$ cat config.mk
export PLATFORM = ihp-sg13g2
export DESIGN_NAME = instr_fetch_queue_flat
export DESIGN_NICKNAME = d
export VERILOG_FILES = /design/src/rtl/instr_fetch_queue_if.sv /design/src/rtl/instr_fetch_queue.sv /design/src/flat_wrapper.sv
export SDC_FILE = /design/constraint.sdc
export NUM_CORES = 1
export LEC_CHECK = 0
export BUFFER_PORTS_ARGS = -buffer_cell sg13g2_buf_2
export CAP_MARGIN = 0
export CORE_ASPECT_RATIO = 0.9
export CORE_MARGIN = 24
export CORE_UTILIZATION = 40
export DETAILED_ROUTE_END_ITERATION = 8
export PLACE_DENSITY_LB_ADDON = 0.15
export SLEW_MARGIN = 30
export SYNTH_ARGS = -nofsm -noshare
export SYNTH_HDL_FRONTEND = slang
export SYNTH_SLANG_ARGS = --single-unit
$ cat constraint.sdc
create_clock -name clk -period 2.5 [get_ports clk]
set_input_delay 0.25 -clock clk [delete_from_list [all_inputs] [get_ports clk]]
set_output_delay 0.25 -clock clk [all_outputs]
set_load 0.01 [all_outputs]
$ cat src/rtl/instr_fetch_queue_if.sv
// Fetch-to-decode handshake bundle for the instruction prefetch queue.
// The slave modport is the queue; the master modport is the fetch/decode side.
interface instr_fetch_queue_if #(
  parameter int unsigned DATA_WIDTH = 32,
  parameter int unsigned DEPTH      = 4
);
  logic                    in_valid;
  logic                    in_ready;
  logic [DATA_WIDTH-1:0]   in_pc;
  logic [DATA_WIDTH-1:0]   in_instr;
  logic                    flush;
  logic                    out_valid;
  logic                    out_ready;
  logic [DATA_WIDTH-1:0]   out_pc;
  logic [DATA_WIDTH-1:0]   out_instr;
  logic [$clog2(DEPTH):0]  count;

  modport master (
    output in_valid, in_pc, in_instr, flush, out_ready,
    input  in_ready, out_valid, out_pc, out_instr, count
  );

  modport slave (
    input  in_valid, in_pc, in_instr, flush, out_ready,
    output in_ready, out_valid, out_pc, out_instr, count
  );
endinterface

$ cat src/rtl/instr_fetch_queue.sv
// Prefetch FIFO of {pc, instr} pairs between fetch and decode, show-ahead read,
// whole-queue discard on a taken branch/jump flush.
module instr_fetch_queue #(
  parameter int unsigned DATA_WIDTH = 32,
  parameter int unsigned DEPTH      = 4
) (
  input  logic                clk,
  input  logic                rst,
  instr_fetch_queue_if.slave  q
);
  localparam int unsigned AW = $clog2(DEPTH);
  localparam int unsigned CW = AW + 1;

  logic [DATA_WIDTH-1:0] pc_mem    [DEPTH];
  logic [DATA_WIDTH-1:0] instr_mem [DEPTH];
  logic [AW-1:0]         rd_ptr;
  logic [AW-1:0]         wr_ptr;
  logic [CW-1:0]         cnt;
  logic                  full;
  logic                  empty;
  logic                  push;
  logic                  pop;

  assign full  = (cnt == CW'(DEPTH));
  assign empty = (cnt == '0);

  // Flush and reset mask both handshakes so no transfer can race the discard.
  assign q.in_ready  = !full  && !q.flush && !rst;
  assign q.out_valid = !empty && !q.flush && !rst;

  assign push = q.in_valid  && q.in_ready;
  assign pop  = q.out_valid && q.out_ready;

  assign q.out_pc    = q.out_valid ? pc_mem[rd_ptr]    : '0;
  assign q.out_instr = q.out_valid ? instr_mem[rd_ptr] : '0;
  assign q.count     = cnt;

  always_ff @(posedge clk) begin
    if (rst || q.flush) begin
      rd_ptr <= '0;
      wr_ptr <= '0;
      cnt    <= '0;
    end else begin
      if (push) wr_ptr <= wr_ptr + AW'(1);
      if (pop)  rd_ptr <= rd_ptr + AW'(1);
      case ({push, pop})
        2'b10:   cnt <= cnt + CW'(1);
        2'b01:   cnt <= cnt - CW'(1);
        default: cnt <= cnt;
      endcase
    end
  end

  // Entry storage is deliberately not reset; the pointers alone define validity.
  always_ff @(posedge clk) begin
    if (push) begin
      pc_mem[wr_ptr]    <= q.in_pc;
      instr_mem[wr_ptr] <= q.in_instr;
    end
  end
endmodule

$ cat src/flat_wrapper.sv
// flat-port wrapper written by rule: the top's interface ports become plain ports
module instr_fetch_queue_flat 
#(
  parameter int unsigned DATA_WIDTH = 32,
  parameter int unsigned DEPTH      = 4
)
  (clk, rst, q_in_valid, q_in_pc, q_in_instr, q_flush, q_out_ready, q_in_ready, q_out_valid, q_out_pc, q_out_instr, q_count);
  instr_fetch_queue_if #(.DATA_WIDTH(DATA_WIDTH), .DEPTH(DEPTH)) q_i ();
  input  logic clk;
  input  logic rst;
  input wire logic [$bits(q_i.in_valid)-1:0] q_in_valid;
  input wire logic [$bits(q_i.in_pc)-1:0] q_in_pc;
  input wire logic [$bits(q_i.in_instr)-1:0] q_in_instr;
  input wire logic [$bits(q_i.flush)-1:0] q_flush;
  input wire logic [$bits(q_i.out_ready)-1:0] q_out_ready;
  output wire logic [$bits(q_i.in_ready)-1:0] q_in_ready;
  output wire logic [$bits(q_i.out_valid)-1:0] q_out_valid;
  output wire logic [$bits(q_i.out_pc)-1:0] q_out_pc;
  output wire logic [$bits(q_i.out_instr)-1:0] q_out_instr;
  output wire logic [$bits(q_i.count)-1:0] q_count;
  assign q_i.in_valid = q_in_valid;
  assign q_i.in_pc = q_in_pc;
  assign q_i.in_instr = q_in_instr;
  assign q_i.flush = q_flush;
  assign q_i.out_ready = q_out_ready;
  assign q_in_ready = q_i.in_ready;
  assign q_out_valid = q_i.out_valid;
  assign q_out_pc = q_i.out_pc;
  assign q_out_instr = q_i.out_instr;
  assign q_count = q_i.count;
  instr_fetch_queue #(.DATA_WIDTH(DATA_WIDTH), .DEPTH(DEPTH)) u_core (.clk(clk), .rst(rst), .q(q_i));
endmodule
==> results by group, run 1 <==
Yosys
  – Warnings from Yosys: 1
  – Synth cell types: 32
  – Post-Syn Area per Cell: between 20 and 30 µm²
  – Top post-synthesis cells by area: dfrbpq_1 58%, mux2_1 20%, mux4_1 11%
  – Seq/Total Area, Yosys: 58.0%
  – Syn Std Cell Area: around 0.022 mm²
  – Synth area leader: dfrbpq_1
  – Area share of the largest cell type after synthesis: 58.0%
  – Post-Synthesis Cells: 757
  – Flops & latches, synth: 265

Final layout
  – Share of cells above drive strength 1: 17.1%
  – # diodes: 0
  – Fin area: 0.0270 mm²
  – Nets: about 1.3k
  – Final core occ: 49.4%
  – Synthesis-to-finish area growth: 20.7%
  – Fillers: between 2k and 3k

Hold path
  – Hold worst-path end: u_core.pc_mem[0][14]$_DFFE_PP_
  – Hold path depth: 2
  – Hold crit path type: in -> reg
  – Hold path start: q_in_pc[14]

Timing
  – Slew @ Worst Pin: approximately 0.43 ns
  – Pins Over Slew Limit: 0
  – Worst setup margin: 0.539 ns
  – Final count of negative-setup-slack endpoints: 0
  – Sum Neg Setup Slack: 0 ns
  – Fin crit share: 78.5%
  – Final hold vios: 0
  – Max-fanout violation count: 0
  – Setup Skew: 0.00774 ns
  – Fmax: 0.510 GHz
  – RSZ-0062 raised after global routing: false
  – Rel. slew slack: 83.0%
  – Tmin final: 1.96 ns

Drt
  – ANT nets after route: 0
  – Avg WL per Cell: 31.4 µm
  – Drt pass-1 iters: 4
  – Initial DRC Count: around 220
  – Via count: 6755
  – Vias per inst: approximately 5.5
  – DRC violations left: 0
  – Detailed Route WL: just under 40000 µm

Critical path
  – Reg-to-reg slack, setup: about 0.85 ns
  – Worst endpoint required time: 2.25 ns
  – R2R Path Start: u_core.q.count[0]$_SDFFE_PP0P_
  – Crit path DAT: 1.71 ns
  – Critical Path Fanout Max: 8
  – Critical Path Start Type: register
  – R2R cell count: 8
  – Critical Path Sink Type: output pin
  – Reg-to-Reg End: u_core.pc_mem[1][22]$_DFFE_PP_
  – Critical path type: reg -> out

Floorplan
  – Row Count: 58
  – Tap cells: 0
  – Boundary Pins: 138
  – Die ar.: 0.0809 mm²
  – Die H: 272 µm
  – Die X: 297 µm
  – Core footprint: 0.0546 mm²
  – Initial core utilization: between 40% and 50%

Placement
  – Port Buffers: 137
  – Post-DP Area: around 0.025 mm²
  – Gpl congestion: 0.515
  – Setup WS pre-CTS: around 0.65 ns
  – Post-DP HPWL: 28900 µm

Pwr
  – Leakage: 1910 nW
  – Peak VDD IR: 6990 µV
  – Total power: 10.8 mW
  – PwrDens: 399 mW/mm²

CTS
  – Htree depth: 3
  – PostCTS Resize Cnt: 0
  – Clk Tree Root Cell: buf_8
  – CTS tree: done
  – Clk Latency, worst-skew pair: 0.31 ns
  – Worst-path clk slew: 0.03 ns
  – Sink Count: 265
  – CTS hold repair buffers: 0
  – Maximum clock path buffer count: 3
  – CTS Buf Count: 43
  – # Post-CTS Setup Buffers: 0

GRT
  – Global-route wire length before repair: 58100 µm
  – Vias in the first global route: 7841
  – Largest net degree at the start of global routing: 9
  – Total track usage: 6.26%
  – Overflow left after global routing: 0
  – Initial antenna violation count: 0

Run
  – # Max-Cap Violations: 0

Status
  – Status: complete, no violations
## layout by cell type (no fill, tap or decap), drive strengths merged, types with 3 or more instances in the layout
cell	netlist	layout
buf	58	266
o21ai	6	6
and2	66	66
nand3b	3	3
nand2b	3	3
mux2	256	256
mux4	64	64
nor2	6	6
inv	3	4
nand2	3	3
a21oi	7	7
tiehi	1	265
dfrbpq	265	265
## flip-flops by register name (all words and copies together), names as in the netlist, named ones only
name	flops
u_core.pc_mem	128
u_core.instr_mem	128
u_core.rd_ptr	2
u_core.q.count	3
u_core.wr_ptr	2
## through the flow
stage,instances,hold slack [ns]
finish,1230,0.157
floorplan,1021,0.285
global placement,1179,0.308
detailed placement,1179,0.307
CTS,1230,0.113
global route,1230,0.108
## power by group
part	internal (mW)	total (mW)	switching [mW]
registers	6.15	6.26	0.106
clock network	2.64	3.94	1.31
logic	0.356	0.556	0.200
## worst max path at each step
stage / slack [ns] / startpoint / to
2_1_floorplan: 1.24 / rst / u_core.instr_mem[3][0]$_DFFE_PP_
3_3_place_gp: 0.68 / rst / u_core.pc_mem[1][20]$_DFFE_PP_
3_5_place_dp: 0.65 / rst / u_core.pc_mem[1][22]$_DFFE_PP_
4_1_cts: 0.42 / register / q_out_instr[31]
5_1_grt: 0.33 / register / q_out_instr[31]
6_report: 0.54 / register / q_out_instr[31]
## layer usage
metal	vias up	track usage [%]	share of wire [%]	wire (µm)
Metal1	3727	-	-	-
Metal2	3010	14.1	51	19600
Metal3	14	11.2	49	18900
Metal4	4	0	0.12	45
Metal5	-	0	0.031	12
## cell families after synthesis
family / Yosys count / synth area share (%)
muxes: 320 / 31.7
AOI/OAI and AO/OA: 16 / 0.698
xor gates and xnor gates: 1 / 0.0649
buffers and inverters: 61 / 5.57
and+or+nand+nor: 93 / 3.89
other: 1 / 0.0325
DFF: 265 / 58.0
## synth_stat cells
library cell	number
a21o_2	1
nand2b_1	3
nor2_1	6
a22oi_1	1
mux2_2	4
nand2_1	3
or4_2	1
nand3_1	2
buf_4	5
mux2_1	252
buf_16	12
dfrbpq_1	265
xor2_1	1
nand3b_1	3
buf_8	18
mux4_1	64
and3_1	1
and2_1	66
or3_1	1
a21oi_1	7
or2_1	1
tiehi	1
buf_1	15
a21o_1	1
nor3_1	2
inv_4	1
nor4_2	1
o21ai_1	6
nand4_1	2
buf_2	8
nor2b_1	1
inv_1	2
## critical path, cell delays in order (launching register included)
cell	delay [ns]
dfrbpq_1	0.31
buf_2	0.26
buf_1	0.33
mux4_1	0.33
and2_1	0.09
buf_2	0.08
## layout make-up
cell class | instances | area [µm²] | share of cell area (%)
clock buffer | 50 | 2070 | 7.68
clock inverter | 1 | 5.44 | 0.0202
inverter | 3 | 21.8 | 0.0807
multi-input combinational | 430 | 8130 | 30.1
sequential | 265 | 13000 | 48.1
tie | 265 | 1920 | 7.13
timing repair buffer | 216 | 1850 | 6.85
No activity file was read; power rests on OpenSTA's default activity.
==> inputs of run 2 (changes only) <==
==> constraint.sdc (replaced) <==
create_clock -name clk -period 1.69 [get_ports clk]
set_input_delay 0.169 -clock clk [delete_from_list [all_inputs] [get_ports clk]]
set_output_delay 0.169 -clock clk [all_outputs]
set_load 0.01 [all_outputs]
==> run 2 against run 1 <==
Against the previous run:
- count of clock-buffer cells in the layout is the same
- worst hold slack got worse by 0.079 ns
- flip-flop and latch count is the same
- sequential power increased by 48%
- sequential share of layout area is 0.31 points lower
- non-clock buffer count up 12
- cell count increased by 0.98%
- register-to-register slack lost 0.49 ns
- core utilization up 0.33 points
- wire length about the same
- critical path depth unchanged
- design area rose by 0.67%
- critical endpoint is now q_out_instr[17]
==> results by group, run 2 (same netlist as run 1, synthesis figures left out) <==
Critical path
  – Critical path type: reg -> out
  – Worst endpoint required time: 1.52 ns (-0.73 ns)
  – Critical Path Fanout Max: 8 (unchanged)
  – Critical Path Sink Type: output pin
  – Critical Path Start Type: register
  – Crit path DAT: 1.38 ns (-0.33 ns)

Run
  – # Max-Cap Violations: 0 (unchanged)

Pwr
  – Peak VDD IR: 6890 µV (-1.4%)
  – Leakage: 1900 nW (-0.43%)
  – PwrDens: 586 mW/mm² (+47%)
  – Total power: 15.9 mW (+48%)

Floorplan
  – Die X: 297 µm (unchanged)
  – Tap cells: 0 (unchanged)
  – Core footprint: 0.0546 mm² (unchanged)
  – Die ar.: 0.0809 mm² (unchanged)
  – Initial core utilization: 40.9% (unchanged)
  – Die H: 272 µm (unchanged)
  – Boundary Pins: 138 (unchanged)
  – Row Count: 58 (unchanged)

Drt
  – WL Metal4: 62 µm (+38%)
  – Vias per inst: 5.46 (-0.57%)
  – Metal3 routed wirelength: 18500 µm (-2.3%)
  – Initial DRC Count: 241 (+12%)
  – Routed Metal2 length: 20000 µm (+2.0%)
  – DRC violations left: 0 (unchanged)
  – Via count: 6782 (+0.40%)
  – ANT nets after route: 0 (unchanged)
  – Detailed Route WL: 38600 µm (about the same)
  – Drt pass-1 iters: 4 (unchanged)
  – Avg WL per Cell: 31.1 µm (-1.1%)

Timing
  – Slew @ Worst Pin: 0.330 ns (-0.0975 ns)
  – Final hold vios: 0 (unchanged)
  – Worst setup margin: 0.144 ns (-0.395 ns)
  – Max-fanout violation count: 0 (unchanged)
  – Final count of negative-setup-slack endpoints: 0 (unchanged)
  – Rel. slew slack: 86.9% (+3.9 points)
  – Fmax: 0.647 GHz
  – Pins Over Slew Limit: 0 (unchanged)
  – Tmin final: 1.55 ns
  – RSZ-0062 raised after global routing: false
  – Setup Skew: 0.00738 ns (-0.000367 ns)
  – Sum Neg Setup Slack: 0 ns (unchanged)
  – Fin crit share: a little over 90%

CTS
  – Sink Count: 265 (unchanged)
  – CTS Buf Count: 43 (unchanged)
  – Clk Latency, worst-skew pair: 0.31 ns (about the same)
  – Htree depth: 3 (unchanged)
  – Worst-path clk slew: 0.03 ns (about the same)
  – CTS hold repair buffers: 0 (unchanged)
  – Clk Tree Root Cell: buf_8
  – Maximum clock path buffer count: 3 (unchanged)
  – CTS tree: done

GRT
  – Initial antenna violation count: 0 (unchanged)
  – Largest net degree at the start of global routing: 9 (unchanged)
  – Total track usage: 6.26% (about the same)
  – Global-route wire length before repair: 58200 µm (about the same)
  – Overflow left after global routing: 0 (unchanged)
  – Vias in the first global route: 7798 (-0.55%)

Hold path
  – Hold crit path type: in -> reg

Final layout
  – # diodes: 0 (unchanged)
  – Synthesis-to-finish area growth: 21.5%
  – FF/Latch Area: 0.0130 mm² (about the same)
  – Share of cells above drive strength 1: 18.8% (+1.7 points)
  – Most frequent cells in the layout: 265 x tiehi, 264 x dfrbpq_1, 252 x mux2_1
  – Nets: 1305 (+0.93%)
  – Fillers: 2947 (-0.14%)
  – Multi-input logic area: 0.00813 mm² (unchanged)
  – Most common cell after layout, fill and taps aside: tiehi

Placement
  – Port Buffers: 137 (unchanged)
  – Setup WS pre-CTS: 0.166 ns (-0.486 ns)
  – Post-DP HPWL: 29000 µm (+0.39%)
  – Gpl congestion: 0.515 (about the same)

Status
  – Status: complete, no violations
==> run 2: stage by stage <==
stage	cells	cell area (µm²)	util, %	hold slack [ns]
after detailed placement	1191	25100	45.9	0.303
after CTS	1242	27200	49.7	0.0368
final	1242	27200	49.7	0.0783
after floorplan	1021	24300	-	0.285
after global routing	1242	27200	49.7	0.0306
after global placement	1191	25100	45.9	0.300
==> run 2: path summary, 6_finish.rpt <==
check | endpoint | cells past startpoint | slack [ns] | start
min reg2reg | u_core.instr_mem[1][31]$_DFFE_PP_ | 1 | 0.31 | u_core.instr_mem[1][31]$_DFFE_PP_
max | q_out_instr[17] | 5 | 0.14 | register
min | u_core.instr_mem[0][26]$_DFFE_PP_ | 2 | 0.08 | q_in_instr[26]
max reg2reg | u_core.pc_mem[3][0]$_DFFE_PP_ | 7 | 0.36 | u_core.q.count[0]$_SDFFE_PP0P_
==> run 2: final cells by class <==
class                   count  area share (%)
clock inverters             1          0.0200
repair buffers            228            7.46
flip-flops and latches    265            47.8
multi-input cells         430            29.9
tie cells                 265            7.08
clock buffers              50            7.63
inverters                   3          0.0802
==> run 2: worst max-delay path, cell delays in order (launching register included) <==
cell	delay, ns
dfrbpq_2	0.25
buf_8	0.13
buf_2	0.22
mux4_1	0.30
and2_1	0.09
buf_2	0.08
==> run 2: repair_timing <==
action | 4_1_cts | 5_1_grt
pin swaps | 0 | 0
setup buffers | 0 | 0
gates resized for setup | 2 | 4
endpoints found under the setup margin | 18 | 23
==> run 2: where the power goes <==
group	switching, mW	total [mW]	internal, mW
Combinational	0.294	0.822	0.528
Sequential	0.161	9.27	9.11
Clock	1.92	5.82	3.90
Total	2.37	15.9	13.5
==> run 2: routing by layer <==
| layer | track usage [%] | vias up | share of wire (%) |
|---|---|---|---|
| Metal3 | 10.9 | 10 | 48 |
| Metal1 | - | 3753 | - |
| Metal4 | 0 | 0 | 0.16 |
| Metal2 | 14.5 | 3019 | 52 |
| Metal5 | 0 | - | 0 |
==> inputs of run 3 (changes only) <==
--- a/config.mk
+++ b/config.mk
@@ -12,6 +12,7 @@
 export CORE_UTILIZATION = 40
 export DETAILED_ROUTE_END_ITERATION = 8
 export PLACE_DENSITY_LB_ADDON = 0.15
+export SETUP_SLACK_MARGIN = 0.5
 export SLEW_MARGIN = 30
 export SYNTH_ARGS = -nofsm -noshare
 export SYNTH_HDL_FRONTEND = slang
==> run 3 against run 2 <==
Against the previous run:
- core utilization increased by 3.6 points
- setup slack improved by 0.19 ns
- power rose by 0.34%
- worst hold slack improved by 0.00081 ns
- critical path depth did not move
- first-iteration DRC count rose by 6.2%
- clock power about the same
- largest power group unchanged
- highest routed layer unchanged
==> results by group, run 3 (same netlist as run 1, synthesis figures left out) <==
Timing
  – Setup Skew: 0.00713 ns (-0.000242 ns)
  – RSZ-0062 raised after global routing: true
  – Hold slack: 0.0792 ns (+0.000814 ns)
  – Rel. slew slack: 92.4% (+5.5 points)
  – Final count of negative-setup-slack endpoints: 0 (unchanged)
  – Tmin final: 1.35 ns (-0.191 ns)
  – Sum Neg Setup Slack: 0 ns (unchanged)
  – Worst setup margin: 0.335 ns (+0.191 ns)
  – Fmax: 0.738 GHz (+14%)
  – Slew @ Worst Pin: 0.192 ns (-0.138 ns)
  – Pins Over Slew Limit: 0 (unchanged)
  – Final hold vios: 0 (unchanged)
  – Fin crit share: 80.1% (-11 points)
  – Max-fanout violation count: 0 (unchanged)

Hold path
  – Hold crit path type: in -> reg
  – Hold path start: q_in_instr[7]
  – Hold path depth: 2 (unchanged)

Critical path
  – Critical Path Fanout Max: 8 (unchanged)
  – R2R cell count: 8 (+1)
  – Critical path type: reg -> out
  – WP buf/inv: 3 (unchanged)
  – Critical-path cell list: buf_16 > buf_16 > mux4_1 > and2_1 > buf_2
  – Critical Path Sink Type: output pin
  – Worst endpoint required time: 1.52 ns (about the same)
  – Crit path DAT: 1.19 ns (-0.19 ns)
  – CP max-delay cell: dfrbpq_2
  – Cell count along the critical path: 5 (unchanged)
  – R2R Path Start: u_core.q.count[0]$_SDFFE_PP0P_
  – Critical Path Start Type: register
  – Reg-to-reg slack, setup: 0.46 ns (+0.10 ns)
  – Crit path max-delay family: buffers and inverters
  – Worst setup path end: q_out_instr[10]
  – Reg-to-Reg End: u_core.pc_mem[0][8]$_DFFE_PP_
  – Worst path max stage delay: 0.25 ns (-0.05 ns)
  – Most frequent CP cell: buf_16

GRT
  – Global-route wire length before repair: 59200 µm (+1.7%)
  – Initial antenna violation count: 0 (unchanged)
  – Largest net degree at the start of global routing: 9 (unchanged)
  – Total track usage: 6.36% (+0.10 points)
  – Overflow left after global routing: 0 (unchanged)
  – Vias in the first global route: 7914 (+1.5%)

CTS
  – Clk Tree Root Cell: buf_8
  – CTS Buf Count: 43 (unchanged)
  – Clk Latency, worst-skew pair: 0.31 ns (about the same)
  – Sink Count: 265 (unchanged)
  – CTS hold repair buffers: 0 (unchanged)
  – CTS tree: done
  – Maximum clock path buffer count: 3 (unchanged)
  – Worst-path clk slew: 0.03 ns (about the same)
  – Htree depth: 3 (unchanged)

Floorplan
  – Row Count: 58 (unchanged)
  – Initial core utilization: 40.9% (unchanged)
  – Boundary Pins: 138 (unchanged)
  – Die X: 297 µm (unchanged)
  – Core footprint: 0.0546 mm² (unchanged)
  – Die ar.: 0.0809 mm² (unchanged)
  – Tap cells: 0 (unchanged)
  – Die H: 272 µm (unchanged)

Drt
  – Via count: 6929 (+2.2%)
  – DRC violations left: 0 (unchanged)
  – Detailed Route WL: 39500 µm (+2.4%)
  – Avg WL per Cell: 30.9 µm (-0.41%)
  – Drt pass-1 iters: 4 (unchanged)
  – Initial DRC Count: 256 (+6.2%)
  – ANT nets after route: 0 (unchanged)
  – Vias per inst: 5.43 (-0.63%)

Final layout
  – Nets: 1340 (+2.7%)
  – Fillers: 2798 (-5.1%)
  – Share of cells above drive strength 1: 23.2% (+4.4 points)
  – # diodes: 0 (unchanged)
  – Final core occ: 53.3% (+3.6 points)
  – Most common cell after layout, fill and taps aside: tiehi
  – Most frequent cells in the layout: 265 x tiehi, 262 x dfrbpq_1, 252 x mux2_1
  – FF/Latch Area: 0.0130 mm² (about the same)
  – Post-Layout Cell Count: 1277 (+2.8%)
  – Multi-input logic area: 0.00814 mm² (about the same)
  – Synthesis-to-finish area growth: 30.2%

Placement
  – Cells after DPL: 1191 (unchanged)
  – Setup WS pre-CTS: 0.166 ns (unchanged)
  – Port Buffers: 137 (unchanged)
  – Post-DP HPWL: 29000 µm (unchanged)
  – Gpl congestion: 0.515 (unchanged)

Pwr
  – Peak VDD IR: 8960 µV (+30%)
  – PwrDens: 548 mW/mm² (-6.4%)
  – Leakage: 1850 nW (-3.0%)

Run
  – # Max-Cap Violations: 0 (unchanged)

Status
  – Status: complete, no violations
## run 3: cell types whose count changed in the layout (fill, tap and decap cells not counted), sizes merged
cell | before | now
buf | 278 | 313
## run 3: report_power, final
group | internal (mW) | switching (mW) | total, mW
registers | 9.11 | 0.162 | 9.27
logic | 0.564 | 0.302 | 0.866
clock network | 3.90 | 1.93 | 5.83
total | 13.6 | 2.39 | 16.0
## run 3: cell type report
type                       instances  share of cell area, %
multi-input combinational        430                   27.9
clock buffer                      50                   7.12
timing repair buffer             263                   13.6
clock inverter                     1                 0.0187
inverter                           3                 0.0748
sequential                       265                   44.6
tie                              265                   6.60
## run 3: timing repair
action,CTS,global route
pin swaps,10,5
gates resized for setup,152,63
setup buffers,19,16
setup endpoints to repair,296,297
## run 3: metal layers
| metal | up-vias | global-route usage [%] | routed length, µm |
|---|---|---|---|
| Metal1 | 3824 | - | - |
| Metal2 | 3086 | 14.9 | 20900 |
| Metal3 | 19 | 10.9 | 18500 |
| Metal4 | 0 | 0 | 77 |
| Metal5 | - | 0 | 0 |
## run 3: how the worst min path moves through the flow
stage                                             endpoint  slack [ns]
after floorplan                                   register        0.28
after global placement                            register        0.30
after detailed placement                          register        0.30
after CTS                 u_core.instr_mem[1][4]$_DFFE_PP_        0.04
after global routing      u_core.instr_mem[3][4]$_DFFE_PP_        0.03
final                     u_core.instr_mem[2][7]$_DFFE_PP_        0.08
## run 3: metrics by stage
stage / area [µm²] / power [mW]
floorplan: 24300 / 9.91
global placement: 25100 / 10.1
detailed placement: 25100 / 10.2
CTS: 28400 / 16.1
global route: 29100 / 16.4
finish: 29100 / 16.0
